File: config.mk
export PLATFORM = asap7
export DESIGN_NAME = draw_port_arbiter
export DESIGN_NICKNAME = d
export VERILOG_FILES = /design/src/rtl/pong_draw_pkg.sv /design/src/rtl/draw_rr_picker.sv /design/src/rtl/draw_port_arbiter.sv
export SDC_FILE = /design/constraint.sdc
export NUM_CORES = 1
export LEC_CHECK = 0
export BUFFER_PORTS_ARGS = -buffer_cell BUFx2_ASAP7_75t_R
export CORE_AREA = 1 1 8.7 8.9
export CORNER = BC
export CTS_CLUSTER_DIAMETER = 50
export DETAILED_ROUTE_END_ITERATION = 7
export DIE_AREA = 0 0 9.7 9.9
export HOLD_SLACK_MARGIN = 8.0
export PLACE_DENSITY = 0.87
export SETUP_SLACK_MARGIN = 10.0
export SYNTH_ARGS = -nofsm -noshare
export SYNTH_HDL_FRONTEND = slang
export SYNTH_SLANG_ARGS = --single-unit
File: constraint.sdc
# times in ps, capacitances in fF
create_clock -name clock -period 292 [get_ports clock]
set_clock_uncertainty 10 [all_clocks]
set_input_delay 58.4 -clock clock [delete_from_list [all_inputs] [get_ports clock]]
set_output_delay 58.4 -clock clock [all_outputs]
set_load 0.5 [all_outputs]
File: src/rtl/pong_draw_pkg.sv
// pong_draw_pkg: screen geometry, pixel field widths and arbiter state encoding
// Shared by draw_port_arbiter and its testbench; no ports.
package pong_draw_pkg;
    localparam int SCREEN_W = 160;
    localparam int SCREEN_H = 120;
    localparam int X_W = 8;
    localparam int Y_W = 7;
    localparam int COLOUR_W = 3;
    localparam logic [COLOUR_W-1:0] COLOUR_BLACK = 3'b000;
    localparam logic [1:0] ST_IDLE = 2'd0;
    localparam logic [1:0] ST_OWN = 2'd1;
    localparam logic [1:0] ST_CLEAR = 2'd2;
endpackage

File: src/rtl/draw_rr_picker.sv
// draw_rr_picker: round-robin search for the first active request after last_owner
// Ports: req (request vector), last_owner (previous owner index),
//        found (any request active), index (chosen requester).
module draw_rr_picker #(
    parameter int NUM_REQ = 3,
    parameter int IW = $clog2(NUM_REQ)
) (
    input  logic [NUM_REQ-1:0] req,
    input  logic [IW-1:0]      last_owner,
    output logic               found,
    output logic [IW-1:0]      index
);
    // Scan from farthest to nearest so the nearest candidate is written last and wins.
    always_comb begin
        found = 1'b0;
        index = '0;
        for (int k = NUM_REQ; k >= 1; k--) begin
            if (req[(int'(last_owner) + k) % NUM_REQ]) begin
                found = 1'b1;
                index = IW'((int'(last_owner) + k) % NUM_REQ);
            end
        end
    end
endmodule

File: src/rtl/draw_port_arbiter.sv
// draw_port_arbiter: round-robin, burst-limited sharing of the VGA adapter pixel-write port
// Ports: clock, reset (sync, active-high); req/x_in/y_in/colour_in packed per requester;
//        grant (registered one-hot); vga_x/vga_y/vga_colour/vga_plot to the adapter; busy.
// Build option: DRAW_ARB_CLEAR_ON_RESET_EN adds a black full-screen sweep after reset.
module draw_port_arbiter
    import pong_draw_pkg::*;
#(
    parameter int NUM_REQ = 3,
    parameter int MAX_BURST = 32
) (
    input  logic                         clock,
    input  logic                         reset,
    input  logic [NUM_REQ-1:0]           req,
    input  logic [X_W*NUM_REQ-1:0]       x_in,
    input  logic [Y_W*NUM_REQ-1:0]       y_in,
    input  logic [COLOUR_W*NUM_REQ-1:0]  colour_in,
    output logic [NUM_REQ-1:0]           grant,
    output logic [X_W-1:0]               vga_x,
    output logic [Y_W-1:0]               vga_y,
    output logic [COLOUR_W-1:0]          vga_colour,
    output logic                         vga_plot,
    output logic                         busy
);
    localparam int IW = $clog2(NUM_REQ);
    localparam int BW = $clog2(MAX_BURST) + 1;
`ifdef DRAW_ARB_CLEAR_ON_RESET_EN
    localparam logic [1:0] RST_STATE = ST_CLEAR;
    logic [X_W-1:0] cx;
    logic [Y_W-1:0] cy;
`else
    localparam logic [1:0] RST_STATE = ST_IDLE;
`endif
    logic [1:0] state;
    logic [IW-1:0] last_owner, owner, pick;
    logic found, acc, in_range, last_px;
    logic [BW-1:0] burst_cnt;
    logic [X_W-1:0] sx;
    logic [Y_W-1:0] sy;
    logic [COLOUR_W-1:0] sc;

    draw_rr_picker #(.NUM_REQ(NUM_REQ), .IW(IW)) u_pick (
        .req(req), .last_owner(last_owner), .found(found), .index(pick)
    );

    assign sx = x_in[X_W*int'(owner) +: X_W];
    assign sy = y_in[Y_W*int'(owner) +: Y_W];
    assign sc = colour_in[COLOUR_W*int'(owner) +: COLOUR_W];
    assign acc = (state == ST_OWN) && req[owner];
    assign in_range = (sx < X_W'(SCREEN_W)) && (sy < Y_W'(SCREEN_H));
    assign last_px = burst_cnt == BW'(MAX_BURST - 1);
    assign busy = state != ST_IDLE;

    always_ff @(posedge clock) begin
        if (reset) begin
            state <= RST_STATE;
            grant <= '0;
            vga_plot <= 1'b0;
            vga_x <= '0;
            vga_y <= '0;
            vga_colour <= '0;
            last_owner <= IW'(NUM_REQ - 1);
            owner <= '0;
            burst_cnt <= '0;
`ifdef DRAW_ARB_CLEAR_ON_RESET_EN
            cx <= '0;
            cy <= '0;
`endif
        end else if (state == ST_IDLE) begin
            vga_plot <= 1'b0;
            if (found) begin
                state <= ST_OWN;
                grant <= NUM_REQ'(1) << pick;
                owner <= pick;
                burst_cnt <= '0;
            end
        end else if (state == ST_OWN) begin
            // Out-of-range pixels are consumed (counted) but never reach the adapter.
            vga_plot <= acc && in_range;
            if (acc && in_range) begin
                vga_x <= sx;
                vga_y <= sy;
                vga_colour <= sc;
            end
            if (acc)
                burst_cnt <= (&burst_cnt) ? burst_cnt : burst_cnt + 1'b1;
            if (!acc || last_px) begin
                state <= ST_IDLE;
                grant <= '0;
                last_owner <= owner;
            end
        end
`ifdef DRAW_ARB_CLEAR_ON_RESET_EN
        else begin
            vga_plot <= 1'b1;
            vga_x <= cx;
            vga_y <= cy;
            vga_colour <= COLOUR_BLACK;
            cx <= (cx == X_W'(SCREEN_W - 1)) ? '0 : cx + 1'b1;
            cy <= (cx == X_W'(SCREEN_W - 1)) ? cy + 1'b1 : cy;
            if (cx == X_W'(SCREEN_W - 1) && cy == Y_W'(SCREEN_H - 1))
                state <= ST_IDLE;
        end
`endif
    end
endmodule

File: asap7_excerpts/config.mk
# From asap7/config.mk (excerpt)
# The design's config.mk overrides what is set with ?=.
export DONT_USE_CELLS          = *x1p*_ASAP7* *xp*_ASAP7*
export DONT_USE_CELLS          += SDF* ICG*
export MIN_ROUTING_LAYER       ?= M2
export MIN_CLK_ROUTING_LAYER   ?= M4
export MAX_ROUTING_LAYER       ?= M7
File: asap7_excerpts/tech.lef
# From asap7/lef/asap7_tech_1x_201209.lef (excerpt)
LAYER M1
  TYPE ROUTING ;
  DIRECTION VERTICAL ;
  PITCH 0.036 ;
  WIDTH 0.018 ;
END M1
LAYER M2
  TYPE ROUTING ;
  DIRECTION HORIZONTAL ;
  WIDTH 0.018 ;
  PITCH 0.045 0.036 ;
END M2
LAYER M3
  TYPE ROUTING ;
  DIRECTION VERTICAL ;
  PITCH 0.036 ;
  WIDTH 0.018 ;
END M3
LAYER M4
  TYPE ROUTING ;
  DIRECTION HORIZONTAL ;
  PITCH 0.048 ;
  WIDTH 0.024 ;
END M4
LAYER M5
  TYPE ROUTING ;
  DIRECTION VERTICAL ;
  PITCH 0.048 ;
  WIDTH 0.024 ;
END M5
LAYER M6
  TYPE ROUTING ;
  DIRECTION HORIZONTAL ;
  PITCH 0.064 ;
  WIDTH 0.032 ;
END M6
LAYER M7
  TYPE ROUTING ;
  DIRECTION VERTICAL ;
  PITCH 0.064 ;
  WIDTH 0.032 ;
  TYPE ROUTING ;
  DIRECTION VERTICAL ;
END M7
# From asap7/lef/asap7sc7p5t_28_R_1x_220121a.lef (excerpt)
SITE asap7sc7p5t
  CLASS CORE ;
  SIZE 0.054 BY 0.270 ;
END asap7sc7p5t
File: asap7_excerpts/setRC.tcl
# From asap7/setRC.tcl (excerpt)
# Resistance in kohm and capacitance in fF, per um of wire. Final timing uses extracted values instead.
set_layer_rc -layer M2 -resistance 4.62311E-02 -capacitance 1.84542E-01
set_layer_rc -layer M3 -resistance 3.63251E-02 -capacitance 1.53955E-01
set_layer_rc -layer M4 -resistance 2.03083E-02 -capacitance 1.89434E-01
set_layer_rc -layer M5 -resistance 1.93005E-02 -capacitance 1.71593E-01
set_layer_rc -layer M6 -resistance 1.18619E-02 -capacitance 1.76146E-01
set_layer_rc -layer M7 -resistance 1.25311E-02 -capacitance 1.47030E-01
set_wire_rc -signal -resistance 3.23151E-02 -capacitance 1.73323E-01
set_wire_rc -clock -resistance 5.13971E-02 -capacitance 1.44549E-01
File: asap7_excerpts/cells.lib
/* Parts of the Liberty data used for synthesis and timing (excerpt, values as in the source). It
   holds, for a selection of cell families, the type with the most instances after synthesis of the
   first run. Some cells of the worst setup path after layout of the first run are included. Some of
   that path's arcs have their delay table, in full. Of an arc's conditions, only those that set its
   delay on the path are kept. Further tables are examples, with their first few index points only.
   Units and nominal conditions, the same in each file, are given once. Everything else is left out.
   */
/* asap7/lib/NLDM/asap7sc7p5t_AO_RVT_FF_nldm_211120.lib.gz */
library (asap7sc7p5t_AO_RVT_FF_nldm_211120) {
  delay_model : table_lookup;
  capacitive_load_unit (1,ff);
  leakage_power_unit : "1pW";
  time_unit : "1ps";
  voltage_unit : "1V";
  nom_temperature : 0;
  nom_voltage : 0.77;
  operating_conditions (PVT_0P77V_0C) {
    process : 1;
    temperature : 0;
    voltage : 0.77;
  }
  lu_table_template (delay_template_7x7_x1) {
    variable_1 : input_net_transition;
    variable_2 : total_output_net_capacitance;
  }
  cell (AO21x1_ASAP7_75t_R) {
    area : 0.08748;
    leakage_power () {
      value : 82.0151;
    }
    pin (Y) {
      direction : output;
      function : "(A1 * A2) + (B)";
    }
    pin (A1) {
      direction : input;
      capacitance : 0.620008;
    }
    pin (A2) {
      direction : input;
      capacitance : 0.634173;
    }
    pin (B) {
      direction : input;
      capacitance : 0.634463;
    }
  }
  cell (AO22x2_ASAP7_75t_R) {
    area : 0.1458;
    pin (Y) {
      direction : output;
      function : "(A1 * A2) + (B1 * B2)";
      timing () {
        related_pin : "A2";
        timing_sense : positive_unate;
        timing_type : combinational;
        when : "(A1 * !B1 * B2)";
        cell_fall (delay_template_7x7_x1) {
          index_1 ("5, 10, 20, 40, 80, 160, 320");
          index_2 ("1.44, 2.88, 5.76, 11.52, 23.04, 46.08, 92.16");
          values ( \
            "18.6396, 21.1547, 25.3028, 32.551, 46.1926, 73.0182, 126.509", \
            "19.7787, 22.2858, 26.4425, 33.723, 47.3712, 74.196, 127.685", \
            "22.0403, 24.5384, 28.6781, 35.8588, 49.4978, 76.3142, 129.798", \
            "25.7284, 28.3092, 32.5235, 39.8767, 53.5751, 80.4097, 133.888", \
            "31.2185, 33.9721, 38.3532, 45.8211, 59.6102, 86.5007, 139.993", \
            "39.3826, 42.3197, 46.9387, 54.5775, 68.4304, 95.3977, 148.972", \
            "51.2522, 54.545, 59.5491, 67.5704, 81.7158, 108.709, 162.355" \
          );
        }
      }
    }
    pin (A1) {
      direction : input;
      capacitance : 0.572704;
    }
    pin (A2) {
      direction : input;
      capacitance : 0.622443;
    }
    pin (B1) {
      direction : input;
      capacitance : 0.609381;
    }
    pin (B2) {
      direction : input;
      capacitance : 0.648766;
    }
  }
}
/* asap7/lib/NLDM/asap7sc7p5t_INVBUF_RVT_FF_nldm_220122.lib.gz */
library (asap7sc7p5t_INVBUF_RVT_FF_nldm_211120) {
  cell (INVx1_ASAP7_75t_R) {
    area : 0.04374;
    leakage_power () {
      value : 32.6162;
    }
    pin (Y) {
      direction : output;
      function : "!A";
    }
    pin (A) {
      direction : input;
      capacitance : 0.683716;
    }
  }
}
/* asap7/lib/NLDM/asap7sc7p5t_SIMPLE_RVT_FF_nldm_211120.lib.gz */
library (asap7sc7p5t_SIMPLE_RVT_FF_nldm_250407) {
  lu_table_template (delay_template_7x7) {
    variable_1 : input_net_transition;
    variable_2 : total_output_net_capacitance;
  }
  power_lut_template (power_template_7x7) {
    variable_1 : input_transition_time;
    variable_2 : total_output_net_capacitance;
  }
  cell (AND2x2_ASAP7_75t_R) {
    area : 0.08748;
    cell_leakage_power : 91.3895;
    leakage_power () {
      value : 91.3895;
    }
    pin (Y) {
      direction : output;
      function : "(A * B)";
      internal_power () {
        related_pin : "B";
        rise_power (power_template_7x7) {
          index_1 ("5, 10, 20");
          index_2 ("1.44, 2.88, 5.76");
          values ( \
            "0.577474, 0.596758, 0.615319", \
            "0.568742, 0.585598, 0.606037", \
            "0.557753, 0.568179, 0.590072" \
          );
        }
      }
    }
    pin (A) {
      direction : input;
      capacitance : 0.565527;
    }
    pin (B) {
      direction : input;
      capacitance : 0.577011;
    }
  }
  cell (NOR3x2_ASAP7_75t_R) {
    area : 0.2916;
    pin (Y) {
      direction : output;
      function : "(!A * !B * !C)";
      timing () {
        related_pin : "A";
        timing_sense : negative_unate;
        timing_type : combinational;
        cell_fall (delay_template_7x7) {
          index_1 ("5, 10, 20, 40, 80, 160, 320");
          index_2 ("1.44, 2.88, 5.76, 11.52, 23.04, 46.08, 92.16");
          values ( \
            "6.8736, 8.78423, 12.3652, 19.2429, 32.7934, 59.7337, 113.56", \
            "8.31206, 10.2311, 13.8524, 20.7942, 34.3865, 61.3881, 115.228", \
            "10.2493, 12.7746, 16.8942, 23.8987, 37.5592, 64.5868, 118.51", \
            "12.8707, 16.1355, 21.4776, 29.9639, 43.8891, 71.0152, 125.013", \
            "16.5309, 20.7167, 27.6834, 38.7476, 55.9961, 83.9249, 137.911", \
            "21.755, 27.2284, 36.1958, 50.6947, 73.3796, 108.117, 163.877", \
            "29.2134, 36.3377, 48.2366, 66.9949, 96.6545, 142.219, 212.179" \
          );
        }
      }
    }
    pin (A) {
      direction : input;
      capacitance : 2.90047;
    }
    pin (B) {
      direction : input;
      capacitance : 2.83544;
    }
    pin (C) {
      direction : input;
      capacitance : 2.63188;
    }
  }
}
/* asap7/lib/NLDM/asap7sc7p5t_SEQ_RVT_FF_nldm_220123.lib */
library (asap7sc7p5t_SEQ_RVT_FF_nldm_220123) {
  lu_table_template (delay_template_7x7) {
    variable_1 : input_net_transition;
    variable_2 : total_output_net_capacitance;
  }
  power_lut_template (passive_power_template_7x1) {
    variable_1 : input_transition_time;
  }
  cell (DFFHQNx1_ASAP7_75t_R) {
    area : 0.2916;
    leakage_power () {
      value : 150.698;
    }
    pin (QN) {
      direction : output;
      function : "IQN";
      timing () {
        related_pin : "CLK";
        timing_sense : non_unate;
        timing_type : rising_edge;
        cell_rise (delay_template_7x7) {
          index_1 ("5, 10, 20, 40, 80, 160, 320");
          index_2 ("0.72, 1.44, 2.88, 5.76, 11.52, 23.04, 46.08");
          values ( \
            "33.7549, 37.0862, 42.5329, 51.6495, 67.6078, 98.0141, 158.312", \
            "35.3278, 38.6193, 44.0722, 53.2093, 69.1807, 99.5755, 159.863", \
            "37.8917, 41.225, 46.6707, 55.7888, 71.7458, 102.15, 162.447", \
            "41.5975, 44.9369, 50.3807, 59.4977, 75.4545, 105.863, 166.15", \
            "46.4214, 49.7606, 55.2055, 64.3239, 80.2705, 110.691, 170.977", \
            "52.6827, 56.0193, 61.4665, 70.5944, 86.5556, 116.977, 177.287", \
            "60.1412, 63.481, 68.9239, 78.0464, 94.0076, 124.42, 184.711" \
          );
        }
      }
    }
    pin (CLK) {
      direction : input;
      capacitance : 0.52201;
      internal_power () {
        when : "(!D * !QN)";
        fall_power (passive_power_template_7x1) {
          index_1 ("5, 10");
          values ( \
            "0.729938, 0.724046" \
          );
        }
      }
    }
    pin (D) {
      direction : input;
      capacitance : 0.62135;
    }
    ff (IQN,IQNN) {
      clocked_on : "CLK";
      next_state : "!D";
    }
  }
}
* Cells and area after synthesis of the first run, for the excerpt's cell types
** Cells by type
- DFFHQNx1 :: number 33, area of all instances 9.623 µm²
- INVx1 :: number 31, area of all instances 1.356 µm²
- AND2x2 :: number 27, area of all instances 2.362 µm²
- AO21x1 :: number 21, area of all instances 1.837 µm²
- AO22x2 :: number 1, area of all instances 0.146 µm²
- types not in the excerpt (24) :: number 129, area of all instances 13.953 µm²
- all cells :: number 242, area of all instances 29.277 µm²

* Cell delays on the worst setup path of the routed design of the first run
Loads are pin plus wire capacitance. Wire resistance can move a delay away from a plain table lookup.
** Launch
- Path type :: register to register
- Launch clock arrival :: 38.0 ps
** Arcs
- DFFHQNx1 :: timing arc CLK->QN, transitions rise->rise, input wire delay 0.0 ps, input slew 24.2 ps, fanout 8, output load 5.67 fF, cell delay 55.9 ps
- INVx1 :: timing arc A->Y, transitions rise->fall, input wire delay 0.7 ps, input slew 42.5 ps, fanout 14, output load 9.90 fF, cell delay 37.0 ps
- AO21x1 :: timing arc A1->Y, transitions fall->fall, input wire delay 0.4 ps, input slew 58.0 ps, fanout 2, output load 2.13 fF, cell delay 29.7 ps
- AO22x2 :: timing arc A2->Y, transitions fall->fall, input wire delay 0.1 ps, input slew 15.2 ps, fanout 4, output load 4.99 fF, cell delay 26.3 ps
- NAND2x2 :: timing arc B->Y, transitions fall->rise, input wire delay 0.3 ps, input slew 18.2 ps, fanout 18, output load 16.09 fF, cell delay 29.8 ps
- NOR3x2 :: timing arc A->Y, transitions rise->fall, input wire delay 2.3 ps, input slew 58.7 ps, fanout 16, output load 10.73 fF, cell delay 31.6 ps
- OA211x2 :: timing arc A2->Y, transitions fall->fall, input wire delay 2.4 ps, input slew 44.5 ps, fanout 1, output load 0.68 fF, cell delay 31.7 ps
** End of the path
- Arrival time :: 286.3 ps
- Data required time :: 319.1 ps
- Slack :: 32.8 ps

==> results of run 1 <==
[final cells by class]
class	count	area, µm²	share of cell area
Sequential cell	33	9.62	0.261
Timing Repair Buffer	84	6.17	0.168
Inverter	32	1.41	0.0384
Multi-Input combinational cell	158	16.7	0.454
Tap cell	56	1.63	0.0444
Clock buffer	8	1.27	0.0345
[through the flow]
step	std cells	setup WS (ps)	cell area [µm²]	utilization
after global placement	363	22.4	35.4	0.611
final	371	32.8	36.8	0.635
after CTS	371	20.0	36.7	0.633
after global routing	371	23.9	36.8	0.635
after floorplan	242	65.6	29.3	-
after detailed placement	363	15.8	35.4	0.611
[worst max-delay path, delay by kind of cell (launching register included)]
kind	cells	cell delay [ps]
DFF	1	56
buffers and inverters	1	37
AOI/OAI and AO/OA	3	88
and+or+nand+nor	2	61
[cell families after synthesis]
kind of cell | synth area share
buf+inv | 0.106
simple gates | 0.236
flops | 0.329
compound gates | 0.330
[flip-flops by register name, indices dropped and copies added (netlist names)]
name	cells
grant	3
burst_cnt	6
last_owner	2
state	1
vga_colour	3
vga_y	7
vga_x	8
vga_plot	1
owner	2
[worst paths after layout]
path,start,to,slack [ps],depth (start not counted)
min reg2reg,vga_x[7]$_SDFFE_PP0P_,vga_x[7]$_SDFFE_PP0P_,32,1
min,reset,state[0]$_SDFFE_PP0P_,23,2
max reg2reg,owner[0]$_SDFFE_PP0P_,vga_x[3]$_SDFFE_PP0P_,33,6
max,owner[0]$_SDFFE_PP0P_,vga_x[3]$_SDFFE_PP0P_,33,6
[power groups by stage]
stage / sequential, mW / clock [mW] / combinational (mW)
final: 0.195 / 0.177 / 0.129
after global routing: 0.196 / 0.184 / 0.135
after CTS: 0.195 / 0.177 / 0.128
after detailed placement: 0.202 / 0 / 0.128
after global placement: 0.202 / 0 / 0.127
after floorplan: 0.199 / 0 / 0.103
[layout by cell type, fill, tap and decap left out, types with 2 or more instances in the layout]
cell       n
AO22x1    18
BUFx2     86
AOI21x1    5
AND4x1     2
AND3x1     4
AO32x1     4
AO21x1    21
BUFx3      3
OA211x2   19
AND2x2    27
OR3x1     10
OR2x2      2
INVx1     31
NAND2x1    5
NOR2x1     8
OAI21x1    3
DFFHQNx1  33
OA21x2     9
OR4x1     12
BUFx12     2
[per-layer routing]
metal	wire length, µm	global-route usage	up-vias
M7	0	0	-
M6	0	0	0
M5	47	0.0418	0
M4	80	0.0356	50
M3	255	0.133	203
M2	236	0.184	1241
M1	-	-	997
==> results by group, run 1 <==
Synthesis
  • Synth top area cells: DFFHQNx1, AND2x2, AO22x1, OA211x2, AO21x1
  • Cells after Synth: around 240
  • Share of the synthesized area in the top cell type: 0.329
  • Flop and latch count out of synthesis: 33
  • Async S/R FF share, synth: 0
  • Most frequent cell after synthesis: DFFHQNx1
  • Main flop type after synthesis: DFFHQNx1
  • Seq/Total Area, Yosys: 0.329
  • Top post-synthesis cells by count: DFFHQNx1, INVx1, AND2x2, AO21x1, OA211x2
  • Leading area contributor after synthesis: DFFHQNx1
  • Syn avg cell area: between 0.1 and 0.15 µm²
  • Synthesized area: approximately 29 µm²
  • Syn_nets: 301
  • Ys Warns: 1
  • Distinct cells, synth: 29

Drt
  • Final WL: a little over 600 µm
  • Residual DRC: 0
  • DR WL/cell: 1.67 µm
  • Initial DRC count: 12
  • ANT nets after route: 0
  • Via density: between 6 and 7
  • Vias post-DR: roughly 2500
  • First drt pass iteration count: 2

Job
  • Max cap viols: 0

Clock network
  • H-tree depth: 2
  • Hold_buf cts: 0
  • Post-CTS Resized: 0
  • Root buffer cell: BUFx2
  • Number of buffers created by CTS: 5
  • Clock Path Buffers: 2
  • Clock Pin Slew Worst Setup and Hold Paths: 24 ps
  • CTS tree: done
  • Clock latency on the worst-skew pair: around 38 ps
  • Clk sinks: 33
  • Number of post-CTS setup repair buffers: 0

GRT
  • Vias in the first global route: 2199
  • Grt total ovfl: 0
  • Global-route wire length before repair: slightly above 1000 µm
  • Pin count of the biggest net entering global routing: 32
  • Tot GR Track Use: 0.0798

Finish
  • Diodes inserted: 0
  • Fill cells: slightly above 300
  • Share of post-route cells with drive strength above 1: 0.495
  • Syn-to-layout area delta: 25.7%
  • Layout Nets: roughly 370

Setup path
  • Critical path startpoint category: flip-flop
  • Worst path cell trace: INVx1 > AO21x1 > AO22x2 > NAND2x2 > NOR3x2 > OA211x2
  • Critical path arrival: roughly 290 ps
  • CP Capture Type: flip-flop
  • Slowest stage cell on the critical path: DFFHQNx1
  • Setup CP Type: flip-flop to flip-flop
  • Critical Path RT: between 300 and 400 ps
  • Max FO, Critical Path: 18
  • Critical Path Max Stage Delay: roughly 56 ps

Floorplanning
  • Die span in x: approximately 9.7 µm
  • Die Area: 96.0 µm²
  • DIE HEIGHT: roughly 10 µm
  • Area of the core: slightly below 60 µm²
  • Initial Util: 0.505
  • Ports: between 80 and 90
  • Rows: 28

Hold path
  • Hold Path Class: primary input to flip-flop

Pwr
  • Clock share of power: 0.354
  • Sequential share of power: 0.389
  • Design Power: ~500 µW
  • Comb pwr share: 0.258
  • Net Sw Frac: 0.257
  • PwrDens: ~14000 nW/µm²
  • Switching power total: ~130 µW
  • Max IR drop VDD: about 3.3 mV
  • Int Pwr: about 370 µW
  • Leak Pwr: around 22 nW

Timing
  • Hold Violations, Final: 0
  • Fin Setup TNS: 0 ps
  • Max_slew headroom: 0.621
  • Final Setup Violations: 0
  • Tmin final: around 260 ps
  • Unrepaired setup endpoints after global routing: no
  • Max Freq: just under 4 GHz
  • Slew Viols, Final: 0
  • Worst hold slack: 23.5 ps
  • Worst-Margin Slew: between 100 and 150 ps
  • Final Cycle Share: 0.888

Place
  • Final HPWL DP: slightly above 500 µm
  • GPL Wtd Cong: ~0.53
  • Port bufs: 81

Run status
  • Status: completed
Note: power is estimated with default switching activity, not from simulation.
==> inputs of run 2 (changes only) <==
--- a/config.mk
+++ b/config.mk
@@ -6,13 +6,15 @@
 export NUM_CORES = 1
 export LEC_CHECK = 0
 export BUFFER_PORTS_ARGS = -buffer_cell BUFx2_ASAP7_75t_R
-export CORE_AREA = 1 1 8.7 8.9
+export CELL_PAD_IN_SITES_DETAIL_PLACEMENT = 1
+export CELL_PAD_IN_SITES_GLOBAL_PLACEMENT = 2
+export CORE_AREA = 1 1 10.9 11.1
 export CORNER = BC
 export CTS_CLUSTER_DIAMETER = 50
 export DETAILED_ROUTE_END_ITERATION = 7
-export DIE_AREA = 0 0 9.7 9.9
+export DIE_AREA = 0 0 11.9 12.1
 export HOLD_SLACK_MARGIN = 8.0
-export PLACE_DENSITY = 0.87
+export PLACE_DENSITY = 0.88
 export SETUP_SLACK_MARGIN = 10.0
 export SYNTH_ARGS = -nofsm -noshare
 export SYNTH_HDL_FRONTEND = slang
==> run 2 against run 1 <==
  * First-iteration DRC count rose by 83%
  * Sequential share of layout area stayed put
  * Via count decreased by 4.4%
  * Non-clock buffer count unchanged
  * Register-to-register slack worse by 4 ps
  * Routed wire length is 11% higher
  * Critical path type unchanged
  * Largest power group unchanged
==> results by group, run 2 (synthesis gave the netlist of run 1 again) <==
Finish
  • Fill cells: 638 (+110%)
  • Biggest register: vga_x
  • Final design utilization: 0.375 (-0.260)
  • Final Non-Filler Cells: 389 (+4.9%)
  • Share of post-route cells with drive strength above 1: 0.495 (unchanged)
  • Layout Nets: 373 (unchanged)
  • Most frequent cells in the layout: BUFx2, DFFHQNx1, INVx1
  • Diodes inserted: 0 (unchanged)
  • Commonest non-fill, non-tap cell in the layout: BUFx2
  • Max reg flops: 8 (unchanged)
  • Syn-to-layout area delta: 25.7% (unchanged)
  • Largest regs: vga_x (8), vga_y (7), burst_cnt (6)

Clock network
  • Number of post-CTS setup repair buffers: 0 (unchanged)
  • CTS tree: done
  • H-tree depth: 2 (unchanged)
  • Clock Pin Slew Worst Setup and Hold Paths: 24 ps (about the same)
  • Clock latency on the worst-skew pair: 38 ps (about the same)
  • Clk sinks: 33 (unchanged)
  • Clock Path Buffers: 2 (unchanged)
  • Root buffer cell: BUFx2
  • Number of buffers created by CTS: 5 (unchanged)

Setup path
  • Critical path arrival: 290 ps (+4 ps)
  • CP Capture Type: flip-flop
  • Critical Path Max Stage Delay: 61 ps (+5 ps)
  • Critical Path RT: 319 ps (about the same)
  • WP buf/inv: 1 (unchanged)
  • Max FO, Critical Path: 18 (unchanged)
  • Worst path cell trace: INVx1 > AO21x1 > AO22x2 > NAND2x2 > NOR3x2 > OA211x2
  • Slowest stage cell on the critical path: DFFHQNx1
  • CP delay by family, top: compound AO/OA/AOI/OAI gates
  • Setup CP Type: flip-flop to flip-flop
  • Critical path startpoint category: flip-flop
  • R2r setup slk: 29 ps (-4 ps)

Pwr
  • Switching power total: 129 µW (+0.49%)
  • Sequential share of power: 0.446 (+0.057)
  • Int Pwr: 308 µW (-17%)
  • Clock share of power: 0.258 (-0.096)
  • Max IR drop VDD: 2.69 mV (-19%)
  • Comb pwr share: 0.296 (+0.038)
  • PwrDens: 11900 nW/µm² (-13%)
  • Design Power: 437 µW (-13%)
  • Net Sw Frac: 0.296 (+0.0390)
  • Leak Pwr: 21.7 nW (-2.6%)

GRT
  • Grt total ovfl: 0 (unchanged)
  • Tot GR Track Use: 0.0586 (-0.0212)
  • Global-route wire length before repair: 1100 µm (+9.4%)
  • Pin count of the biggest net entering global routing: 32 (unchanged)
  • Vias in the first global route: 2380 (+8.2%)

Drt
  • DR WL/cell: 1.77 µm (+6.0%)
  • Via density: 6.12 (-8.8%)
  • Residual DRC: 0 (unchanged)
  • Vias post-DR: 2381 (-4.4%)
  • Final WL: 688 µm (+11%)
  • Initial DRC count: 22 (+10)
  • First drt pass iteration count: 2 (unchanged)
  • ANT nets after route: 0 (unchanged)

Timing
  • Unrepaired setup endpoints after global routing: no
  • Hold Violations, Final: 0 (unchanged)
  • Tmin final: 263 ps (+3.96 ps)
  • Final Cycle Share: 0.901 (+0.0136)
  • Max_slew headroom: 0.593 (-0.0277)
  • Worst-Margin Slew: 130 ps (+8.87 ps)
  • Fin Setup TNS: 0 ps (unchanged)
  • Max Freq: 3.80 GHz (-1.5%)
  • Final Setup Violations: 0 (unchanged)
  • Slew Viols, Final: 0 (unchanged)

Floorplanning
  • DIE HEIGHT: 12.1 µm (+22%)
  • Area of the core: 98.2 µm² (+69%)
  • Ports: 82 (unchanged)
  • Die Area: 144 µm² (+50%)
  • Rows: 37 (+32%)
  • Initial Util: 0.298 (-0.207)
  • Die span in x: 11.9 µm (+23%)

Place
  • Port bufs: 81 (unchanged)
  • Placed Cells: 381 (+5.0%)
  • Final HPWL DP: 574 µm (+13%)
  • GPL Wtd Cong: 0.533 (+1.5%)

Job
  • Max cap viols: 0 (unchanged)

Run status
  • Status: completed

Hold path
  • Hold Path Class: primary input to flip-flop
[run 2: cell types whose count changed in the layout (fill, tap and decap cells not counted)]
cell	before	now
BUFx24	1	0
BUFx12	2	1
INVx3	0	2
[run 2: path summary, 6_finish.rpt]
kind | start | endpoint | depth (start not counted)
min | reset | state[0]$_SDFFE_PP0P_ | 2
max reg2reg | owner[0]$_SDFFE_PP0P_ | vga_x[1]$_SDFFE_PP0P_ | 6
min reg2reg | vga_x[7]$_SDFFE_PP0P_ | vga_x[7]$_SDFFE_PP0P_ | 1
max | owner[0]$_SDFFE_PP0P_ | vga_x[1]$_SDFFE_PP0P_ | 6
[run 2: worst reg2reg max path: stages (launching register included)]
cell	delay [ps]
DFFHQNx1	61
INVx1	38
AO21x1	30
AO22x2	26
NAND2x2	30
NOR3x2	34
OA211x2	32
[run 2: routing by layer]
| metal | GRT usage | wire length [µm] |
|---|---|---|
| M2 | 0.133 | 296 |
| M7 | 0 | 0 |
| M5 | 0.0298 | 53 |
| M6 | 0 | 0 |
| M3 | 0.102 | 280 |
| M4 | 0.0259 | 57 |
[run 2: power groups by stage]
stage / clock network [mW] / logic (mW) / registers, mW
finish: 0.113 / 0.129 / 0.195
global route: 0.119 / 0.136 / 0.196
CTS: 0.114 / 0.129 / 0.195
detailed placement: 0 / 0.129 / 0.202
global placement: 0 / 0.129 / 0.202
floorplan: 0 / 0.103 / 0.199
[run 2: area by class of cell]
cell class	instances	area, µm²	area share
Inverter	32	1.41	0.0384
Clock inverter	2	0.146	0.00396
Sequential cell	33	9.62	0.261
Multi-Input combinational cell	158	16.7	0.454
Timing Repair Buffer	84	6.17	0.168
Tap cell	74	2.16	0.0586
Clock buffer	6	0.598	0.0162
[run 2: stage by stage]
step                      instance area, µm²  hold WS, ps  worst slack, ps
after floorplan                         29.3         29.1             65.6
after global placement                  35.9         32.2             15.2
after detailed placement                35.9         32.6             7.77
after CTS                               36.7         24.1             11.5
after global routing                    36.8         24.2             15.4
final                                   36.8         24.9             28.8
[run 2: what timing repair did]
action,4_1_cts,5_1_grt
endpoints found under the setup margin,0,16
hold buffers,0,0
endpoints found under the hold margin,0,0
gates resized for setup,0,1
==> inputs of run 3 (changes only) <==
--- a/config.mk
+++ b/config.mk
@@ -10,6 +10,7 @@
 export CELL_PAD_IN_SITES_GLOBAL_PLACEMENT = 2
 export CORE_AREA = 1 1 10.9 11.1
 export CORNER = BC
+export CTS_BUF_LIST = BUFx4_ASAP7_75t_R BUFx8_ASAP7_75t_R BUFx16f_ASAP7_75t_R
 export CTS_CLUSTER_DIAMETER = 50
 export DETAILED_ROUTE_END_ITERATION = 7
 export DIE_AREA = 0 0 11.9 12.1
==> run 3 against run 2 <==
  * Routed wire length fell by 0.29%
  * Worst hold slack lost 1.9 ps
  * Sequential cell count did not move
  * Largest cell class unchanged
  * Sequential power barely moved
  * Critical path type unchanged
  * Largest power group unchanged
  * First-iteration DRC count stayed put
  * Highest routed layer unchanged
==> results by group, run 3 (synthesis gave the netlist of run 1 again) <==
Finish
  • Commonest non-fill, non-tap cell in the layout: BUFx2
  • Share of post-route cells with drive strength above 1: 0.495 (unchanged)
  • Diodes inserted: 0 (unchanged)
  • Layout Nets: 373 (unchanged)
  • Biggest register: vga_x
  • Most frequent cells in the layout: BUFx2, DFFHQNx1, INVx1
  • Max reg flops: 8 (unchanged)
  • Syn-to-layout area delta: 25.6% (about the same)
  • Largest regs: vga_x (8), vga_y (7), burst_cnt (6)
  • Finished Cell Area: 36.8 µm² (about the same)

Drt
  • ANT nets after route: 0 (unchanged)
  • Initial DRC count: 22 (unchanged)
  • First drt pass iteration count: 4 (+2)
  • DR WL/cell: 1.76 µm (-0.29%)
  • Vias post-DR: 2428 (+2.0%)
  • Residual DRC: 0 (unchanged)
  • Final WL: 686 µm (-0.29%)
  • Via density: 6.24 (+2.0%)

Place
  • Post-DP Area: 35.9 µm² (unchanged)
  • GPL Wtd Cong: 0.533 (unchanged)
  • Final HPWL DP: 574 µm (unchanged)
  • Port bufs: 81 (unchanged)

Timing
  • Worst hold slack: 23.0 ps (-1.94 ps)
  • Fin Setup TNS: 0 ps (unchanged)
  • Max Freq: 3.80 GHz (about the same)
  • Final Setup Violations: 0 (unchanged)
  • Hold Violations, Final: 0 (unchanged)
  • Worst-Margin Slew: 133 ps (+2.73 ps)
  • Max_slew headroom: 0.585 (-0.00852)
  • Tmin final: 263 ps (+0.0111 ps)
  • Slew Viols, Final: 0 (unchanged)
  • Final Cycle Share: 0.901 (about the same)
  • Unrepaired setup endpoints after global routing: no

Pwr
  • Leak Pwr: 21.7 nW (-0.15%)
  • PwrDens: 11800 nW/µm² (-0.78%)
  • Max IR drop VDD: 2.12 mV (-21%)
  • Design Power: 433 µW (-0.86%)

Floorplanning
  • Ports: 82 (unchanged)
  • Initial Util: 0.298 (unchanged)
  • Die Area: 144 µm² (unchanged)
  • Area of the core: 98.2 µm² (unchanged)
  • Die span in x: 11.9 µm (unchanged)
  • DIE HEIGHT: 12.1 µm (unchanged)
  • Rows: 37 (unchanged)

Job
  • Max cap viols: 0 (unchanged)

Setup path
  • R2r setup slk: 29 ps (about the same)
  • Depth of the worst register-to-register path: 6 (unchanged)
  • CP delay by family, top: compound AO/OA/AOI/OAI gates
  • RR Endpoint: vga_x[1]$_SDFFE_PP0P_
  • Critical path arrival: 292 ps (+2 ps)
  • Max FO, Critical Path: 18 (unchanged)
  • Slowest stage cell on the critical path: DFFHQNx1
  • Worst path cell trace: INVx1 > AO21x1 > AO22x2 > NAND2x2 > NOR3x2 > OA211x2
  • Critical path startpoint category: flip-flop
  • Critical Path Max Stage Delay: 59 ps (-2 ps)
  • Setup CP Type: flip-flop to flip-flop
  • R2R Path Start: owner[0]$_SDFFE_PP0P_
  • Critical Path RT: 321 ps (+2 ps)
  • CP Capture Type: flip-flop
  • WP buf/inv: 1 (unchanged)

Clock network
  • Clock Path Buffers: 2 (unchanged)
  • Clock Pin Slew Worst Setup and Hold Paths: 16 ps (-8 ps)
  • Root buffer cell: BUFx4
  • H-tree depth: 2 (unchanged)
  • Clock latency on the worst-skew pair: 41 ps (+3 ps)
  • Clk sinks: 33 (unchanged)
  • Number of post-CTS setup repair buffers: 0 (unchanged)
  • Number of buffers created by CTS: 5 (unchanged)
  • CTS tree: done

Hold path
  • Hold Path Cell Cnt: 2 (unchanged)
  • Min-Delay Endpoint: state[0]$_SDFFE_PP0P_
  • HP Start: reset
  • Hold Path Class: primary input to flip-flop

GRT
  • Pin count of the biggest net entering global routing: 32 (unchanged)
  • Vias in the first global route: 2383 (+0.13%)
  • Global-route wire length before repair: 1100 µm (unchanged)
  • Grt total ovfl: 0 (unchanged)
  • Tot GR Track Use: 0.0585 (-0.000147)

Run status
  • Status: completed
-- run 3: cell types whose count changed in the layout (fill, tap and decap cells not counted) --
cell	previous run	this run
INVx2	1	2
BUFx2	86	81
BUFx4	0	5
BUFx12	1	0
-- run 3: routing by layer --
| metal | global-route usage | up-vias | wire length (µm) |
|---|---|---|---|
| M7 | 0 | - | 0 |
| M3 | 0.102 | 127 | 281 |
| M4 | 0.0250 | 52 | 61 |
| M1 | - | 997 | - |
| M2 | 0.133 | 1252 | 291 |
| M5 | 0.0298 | 0 | 52 |
| M6 | 0 | 0 | 0 |
-- run 3: what timing repair did --
| action | 4_1_cts | 5_1_grt |
|---|---|---|
| hold buffers | 0 | 0 |
| setup endpoints to repair | 0 | 16 |
| resized for setup | 0 | 1 |
-- run 3: cell type report --
| class | count | area [µm²] |
|---|---|---|
| inverter | 32 | 1.41 |
| multi-input combinational | 158 | 16.7 |
| tap | 74 | 2.16 |
| clock buffer | 5 | 0.510 |
| clock inverter | 3 | 0.204 |
| fill | 642 | 61.4 |
| timing repair buffer | 84 | 6.17 |
| sequential | 33 | 9.62 |
-- run 3: through the flow --
step	instances	setup WS, ps	util
2_1_floorplan	242	65.6	-
3_3_place_gp	381	15.2	0.366
3_5_place_dp	381	7.77	0.366
4_1_cts	389	13.0	0.373
5_1_grt	389	16.7	0.375
6_report	389	28.8	0.375
-- run 3: worst max-delay path by stage --
| stage | endpoint | slack (ps) | depth (start not counted) | from |
|---|---|---|---|---|
| CTS | vga_x[1]$_SDFFE_PP0P_ | 13 | 6 | owner[0]$_SDFFE_PP0P_ |
| global placement | vga_colour[0]$_SDFFE_PP0P_ | 15 | 6 | owner[0]$_SDFFE_PP0P_ |
| floorplan | vga_x[0]$_SDFFE_PP0P_ | 66 | 9 | owner[0]$_SDFFE_PP0P_ |
| detailed placement | vga_y[1]$_SDFFE_PP0P_ | 8 | 6 | owner[0]$_SDFFE_PP0P_ |
| global route | vga_x[1]$_SDFFE_PP0P_ | 17 | 6 | owner[0]$_SDFFE_PP0P_ |
| finish | vga_x[1]$_SDFFE_PP0P_ | 29 | 6 | owner[0]$_SDFFE_PP0P_ |
-- run 3: power by group --
group | internal [mW] | switching [mW] | total [mW] | leakage, nW
clock | 0.0457 | 0.0624 | 0.108 | 0.511
combinational | 0.0706 | 0.0587 | 0.129 | 15.8
sequential | 0.188 | 0.00770 | 0.196 | 5.37
total | 0.305 | 0.129 | 0.433 | 21.7
-- run 3: worst reg2reg max path, stage delays in order, from the launching register on --
cell and delay [ps]:
DFFHQNx1 59, INVx1 38, AO21x1 30, AO22x2 26, NAND2x2 30, NOR3x2 34
OA211x2 33
